--- src/rtl/dm_responder_if.sv ---
// rtl/dm_responder_if.sv - request/response bus between the MEM stage and dm_responder
//
// Signals:
//    req_valid   MEM stage presents a request
//    mem_read    request is a load
//    mem_write   request is a store
//    addr        byte address (word index = addr[31:2])
//    write_data  store data
//    req_ready   responder can accept (IDLE only)
//    stall       pipeline hold request
//    resp_valid  one-cycle response pulse
//    read_data   load result, valid with resp_valid
//    addr_err    request was illegal, valid with resp_valid
// Modports: master = pipeline side, slave = responder side.

interface dm_responder_if;
   logic        req_valid;
   logic        mem_read;
   logic        mem_write;
   logic [31:0] addr;
   logic [31:0] write_data;
   logic        req_ready;
   logic        stall;
   logic        resp_valid;
   logic [31:0] read_data;
   logic        addr_err;

   modport master (
      output req_valid, mem_read, mem_write, addr, write_data,
      input  req_ready, stall, resp_valid, read_data, addr_err
   );

   modport slave (
      input  req_valid, mem_read, mem_write, addr, write_data,
      output req_ready, stall, resp_valid, read_data, addr_err
   );
endinterface

--- src/rtl/dm_responder.sv ---
// rtl/dm_responder.sv - wait-state data memory serving MEM-stage loads/stores
//
// Parameters:
//    DEPTH    number of 32-bit words
//    LATENCY  wait cycles between accept and response (>= 1)
// Ports:
//    clk      rising-edge clock
//    rst_n    asynchronous active-low reset
//    bus      dm_responder_if.slave request/response bus

module dm_responder #(
   parameter int DEPTH   = 64,
   parameter int LATENCY = 2
) (
   input  logic           clk,
   input  logic           rst_n,
   dm_responder_if.slave  bus
);

   typedef enum logic [1:0] {IDLE, WAIT, RESP} state_t;

   localparam int CW = (LATENCY > 1) ? $clog2(LATENCY) : 1;
   localparam int AW = (DEPTH > 1) ? $clog2(DEPTH) : 1;

   state_t        state;
   state_t        state_nxt;
   logic [CW-1:0] cnt;
   logic [31:0]   lat_addr;
   logic [31:0]   lat_wdata;
   logic          lat_rd;
   logic          lat_wr;
   logic [31:0]   mem [DEPTH];

   logic          err;
   logic          access;
   logic [AW-1:0] idx;

   // Legality is judged on the latched request so input wiggles during
   // WAIT cannot change the outcome.
   assign err    = (lat_addr[1:0] != 2'b00)
                 | (lat_addr[31:2] >= 30'(DEPTH))
                 | (lat_rd == lat_wr);
   assign access = (state == WAIT) && (cnt == '0);
   assign idx    = lat_addr[AW+1:2];

   // State register and datapath registers
   always_ff @(posedge clk or negedge rst_n) begin
      if (!rst_n) begin
         state         <= IDLE;
         cnt           <= '0;
         lat_addr      <= '0;
         lat_wdata     <= '0;
         lat_rd        <= 1'b0;
         lat_wr        <= 1'b0;
         bus.read_data <= '0;
         bus.addr_err  <= 1'b0;
      end else begin
         state <= state_nxt;
         if (state == IDLE && bus.req_valid) begin
            lat_addr  <= bus.addr;
            lat_wdata <= bus.write_data;
            lat_rd    <= bus.mem_read;
            lat_wr    <= bus.mem_write;
            cnt       <= CW'(LATENCY - 1);
         end else if (state == WAIT && cnt != '0) begin
            cnt <= cnt - 1'b1;
         end
         if (access) begin
            bus.addr_err  <= err;
            bus.read_data <= (!err && lat_rd) ? mem[idx] : '0;
         end
      end
   end

   // Array is deliberately unreset. A reset during WAIT forces state to
   // IDLE, so access is false on the next edge and the store is dropped.
   always_ff @(posedge clk) begin
      if (access && !err && lat_wr)
         mem[idx] <= lat_wdata;
   end

   // Next-state logic
   always_comb begin
      state_nxt = state;
      case (state)
         IDLE:    if (bus.req_valid) state_nxt = WAIT;
         WAIT:    if (cnt == '0)     state_nxt = RESP;
         RESP:                       state_nxt = IDLE;
         default:                    state_nxt = IDLE;
      endcase
   end

   // Outputs decoded from state; stall is low in RESP so the pipeline
   // captures read_data on the RESP->IDLE edge.
   always_comb begin
      bus.req_ready  = (state == IDLE);
      bus.resp_valid = (state == RESP);
      bus.stall      = ((state == IDLE) && bus.req_valid) || (state == WAIT);
   end

endmodule

--- src/flat_wrapper.sv ---
// flat-port wrapper written by rule: the top's interface ports become plain ports
module dm_responder_flat 
#(
   parameter int DEPTH   = 64,
   parameter int LATENCY = 2
)
  (clk, rst_n, bus_req_valid, bus_mem_read, bus_mem_write, bus_addr, bus_write_data, bus_req_ready, bus_stall, bus_resp_valid, bus_read_data, bus_addr_err);
  dm_responder_if bus_i ();
  input  logic clk;
  input  logic rst_n;
  input wire logic [$bits(bus_i.req_valid)-1:0] bus_req_valid;
  input wire logic [$bits(bus_i.mem_read)-1:0] bus_mem_read;
  input wire logic [$bits(bus_i.mem_write)-1:0] bus_mem_write;
  input wire logic [$bits(bus_i.addr)-1:0] bus_addr;
  input wire logic [$bits(bus_i.write_data)-1:0] bus_write_data;
  output wire logic [$bits(bus_i.req_ready)-1:0] bus_req_ready;
  output wire logic [$bits(bus_i.stall)-1:0] bus_stall;
  output wire logic [$bits(bus_i.resp_valid)-1:0] bus_resp_valid;
  output wire logic [$bits(bus_i.read_data)-1:0] bus_read_data;
  output wire logic [$bits(bus_i.addr_err)-1:0] bus_addr_err;
  assign bus_i.req_valid = bus_req_valid;
  assign bus_i.mem_read = bus_mem_read;
  assign bus_i.mem_write = bus_mem_write;
  assign bus_i.addr = bus_addr;
  assign bus_i.write_data = bus_write_data;
  assign bus_req_ready = bus_i.req_ready;
  assign bus_stall = bus_i.stall;
  assign bus_resp_valid = bus_i.resp_valid;
  assign bus_read_data = bus_i.read_data;
  assign bus_addr_err = bus_i.addr_err;
  dm_responder #(.DEPTH(DEPTH), .LATENCY(LATENCY)) u_core (.clk(clk), .rst_n(rst_n), .bus(bus_i));
endmodule
--- config.mk ---
export PLATFORM = ihp-sg13g2
export DESIGN_NAME = dm_responder_flat
export DESIGN_NICKNAME = d
export VERILOG_FILES = /design/src/rtl/dm_responder_if.sv /design/src/rtl/dm_responder.sv /design/src/flat_wrapper.sv
export SDC_FILE = /design/constraint.sdc
export NUM_CORES = 2
export LEC_CHECK = 0
export ABC_CLOCK_PERIOD_IN_PS = 1600
export BUFFER_PORTS_ARGS = -buffer_cell sg13g2_buf_1
export CAP_MARGIN = 20
export CORE_MARGIN = 22
export CORE_UTILIZATION = 50
export DETAILED_ROUTE_END_ITERATION = 10
export HOLD_SLACK_MARGIN = 0.1
export PLACE_DENSITY = 0.7
export SETUP_SLACK_MARGIN = 0.15
export SYNTH_ARGS = -nofsm -noshare
export SYNTH_HDL_FRONTEND = slang
export SYNTH_SLANG_ARGS = --single-unit
--- constraint.sdc ---
create_clock -name clk -period 1.6 [get_ports clk]
set_clock_uncertainty 0.1 [all_clocks]
set_input_delay 0.08 -clock clk [delete_from_list [all_inputs] [get_ports clk]]
set_output_delay 0.08 -clock clk [all_outputs]
set_load 0.05 [all_outputs]
==> run metrics <==
FF-to-FF End=u_core.mem[43][17]; antenna-violating nets left=0; wire length per cell=45.5 µm; max-slew violations=0; WP data required=1850 ps; leakage=between 10000 and 15000 nW; Ys Warns=1; DR vias=around 74000; first-pass GRT wire length=701000 µm; Routed Metal4 length=between 20000 and 30000 µm; Clk Latency, worst-skew pair=470 ps; wl on Metal2=245000 µm; largest net degree at the start of global routing=17; Clock Power Share=0.309; core footprint=376000 µm²; Buf+Inv Stages, Crit Path=7; CTS Buffer Depth=4; status=finished, violations left; total congestion overflow=0; # setup viols final=around 2100; CTS tree=done; FF+latch area=~110000 µm²; largest fanout on the critical path=7; Fin. Hold Viols=0; min Tclk post-route=~2200 ps; clock root buffer master=buf_16; flop-to-flop setup slack=-550 ps; Mean Syn Cell Area=between 20 and 30 µm²; startpoint class of the critical path=register; Slew headroom=0.763; die height=around 660 µm; Fillers=16300; failing checks=max-fanout violations, negative setup slack; Netlist Area Pre-Place=roughly 190000 µm²; P_int=127 mW; All-Layer GR Usage=0.146; top_reg_cell synth=dfrbpq_1; initial drt markers=5819; worst slew pin tran=595 ps; FF-to-FF path depth=13; Final HPWL DP=387000 µm; sequential-to-total area share from yosys stat=0.557; max_cap viols=0; Max stage delay on crit path=roughly 310 ps; TritonCTS Buffers=350; clock net sink count=2150; Netlist cell types=36; initial core utilization=0.502; critical path, cell by cell=nor4_2 > nand4_1 > buf_4 > nor4_2 > buf_8 > buf_8 > and2_1 > buf_8 > nand2_2 > buf_16 > buf_16 > buf_16 > mux2_1; number of I/O port buffers=roughly 100; Power Density=709 nW/µm²; final wirelength=slightly above 500000 µm; number of H-tree levels=6; max-fanout violation count=2; Worst VDD drop=25.3 mV; Psw=about 44 mW; initial antenna violation count=6; I/O Pins=105; Peak Freq=between 400 and 500 MHz; Setup TNS Final=-909900 ps; DRC=0; Final nets=11300; Hold Worst Slack=192 ps; clk slew on worst S/H paths=20 ps; routed vias/inst=between 6 and 7; # Taps=0; area of the multi-input gates=66400 µm²; synthesized instance count=~7400; share of total power in sequential cells=0.441; RSZ-0062 raised after global routing=true; Comb pwr share=0.250; Setup crit end kind=register; crit-path leading delay family=simple AND/OR/NAND/NOR gates; Layout area overhead=27.7%; Worst path slowest cell=nor4_2; Final Wtd Congestion=~0.52; reg2reg start=u_core.lat_addr[23]; fraction of layout cells with a size suffix above 1=0.160; register bit count reported by yosys=approximately 2200; Hold Path Class=register to register; WP data arrival=around 2400 ps; 1st-pass router iterations=5; Switching Share=0.259; Tcrit/Tclk final=1.35; Die ar.=about 430000 µm²; hold path startpoint=u_core.bus.read_data[18]; routed wl Metal3=between 200000 and 250000 µm; Hold Path Depth=2; critical path class=register to register; number of global-route vias before repair=74700; Final WS setup=-555 ps; Die Wd=around 660 µm; Rows=about 160; Min-Delay Endpoint=u_core.bus.read_data[18]
[power by group through the flow]
stage | Clock [mW] | Sequential [mW] | Combinational [mW]
CTS | 52.5 | 75.4 | 40.7
finish | 52.9 | 75.4 | 42.7
global route | 54.5 | 75.5 | 44.5
global placement | 0 | 75.9 | 40.0
detailed placement | 0 | 76.0 | 40.3
floorplan | 0 | 74.8 | 20.0
[sequential cells by signal, summed over array words and instances, names as in the netlist]
| register | cells |
|---|---|
| u_core.lat_wr | 1 |
| u_core.lat_rd | 1 |
| u_core.state | 2 |
| u_core.bus.read_data | 32 |
| u_core.lat_addr | 32 |
| u_core.cnt | 1 |
| u_core.bus.addr_err | 1 |
| u_core.lat_wdata | 32 |
| u_core.mem | 2048 |
[stage by stage]
step	std cells	cell area [µm²]	utilization	setup slack (ps)	power, mW
global placement	10600	215000	0.572	-870	116
finish	11200	241000	0.641	-555	171
detailed placement	10600	215000	0.573	-838	116
CTS	11200	239000	0.634	-765	169
floorplan	9477	204000	-	67.9	94.8
global route	11200	241000	0.641	-746	174
[kinds of logic after synthesis]
family	share of synthesized area
other cells	0.0000384
compound gates	0.0684
simple gates	0.0297
buf+inv	0.0922
flops	0.557
xor+xnor	0.0000768
mux	0.252
[worst max path at each step]
| stage | startpoint | endpoint | slack [ps] | depth (start not counted) |
|---|---|---|---|---|
| floorplan | u_core.lat_wr | u_core.mem[8][10] | 70 | 11 |
| global placement | u_core.lat_addr[25] | u_core.mem[55][22] | -870 | 11 |
| detailed placement | u_core.lat_addr[25] | u_core.mem[55][24] | -840 | 11 |
| CTS | u_core.lat_addr[21] | u_core.mem[43][26] | -770 | 12 |
| global route | u_core.lat_addr[23] | u_core.mem[11][10] | -750 | 12 |
| finish | u_core.lat_addr[23] | u_core.mem[43][17] | -550 | 13 |
[cell usage in the layout, fill, tap and decap left out, types with 12 or more instances in the layout]
master,count
a21o_1,35
a21oi_1,182
a221oi_1,219
a22oi_1,449
and2_1,34
buf_1,833
buf_16,641
buf_2,347
buf_4,236
buf_8,453
dfrbpq_1,2144
dlygate4sd3_1,133
inv_1,22
mux2_1,2468
mux4_1,75
nand2_1,134
nand2_2,69
nand2b_1,105
nand3_1,49
nand4_1,12
nor2_1,125
nor2b_1,14
nor3_1,14
nor4_1,15
o21ai_1,301
tiehi,2048
[worst reg2reg max path, stage by stage, from the launching register on]
cell and delay, ps:
dfrbpq_2 180, nor4_2 170, nand4_1 180, buf_4 120
nor4_2 310, buf_8 180, buf_8 70, and2_1 90
buf_8 100, nand2_2 110, buf_16 120, buf_16 80
buf_16 80, mux2_1 140
[metal layers]
metal | global-route usage | vias to the layer above | part of all wire
Metal3 | 0.246 | 3158 | 0.46
Metal2 | 0.336 | 36000 | 0.48
Metal5 | 0.00235 | - | 0.0054
Metal4 | 0.00974 | 103 | 0.057
Metal1 | - | 34500 | -
[what timing repair did]
item / in CTS / in global routing
gates resized for setup: 238 / 208
setup buffers: 41 / 57
pin swaps: 6 / 36
hold buffers: 133 / 0
endpoints found under the setup margin: 2084 / 2142
endpoints found under the hold margin: 68 / 0
[cells in the mapped netlist, drive strengths merged, types with 26 or more instances]
library cell,number,area (µm²)
a21o,36,457
a21oi,186,1690
a221oi,219,3180
a22oi,449,4870
and2,42,381
buf,885,17300
dfrbpq,2150,105000
inv,26,145
mux2,2469,44800
mux4,75,2860
nand2,203,1710
nand2b,106,962
nand3,49,445
nor2,128,929
nor4,26,359
o21ai,301,2730
[area by class of cell]
| type | count | share of cell area |
|---|---|---|
| sequential | 2150 | 0.437 |
| clock buffer | 389 | 0.0731 |
| tie | 2048 | 0.0616 |
| antenna | 10 | 0.000226 |
| inverter | 26 | 0.000617 |
| multi-input combinational | 4368 | 0.275 |
| timing repair buffer | 2254 | 0.153 |
| clock inverter | 1 | 0.0000301 |
Note: power is estimated with default switching activity, not from simulation.
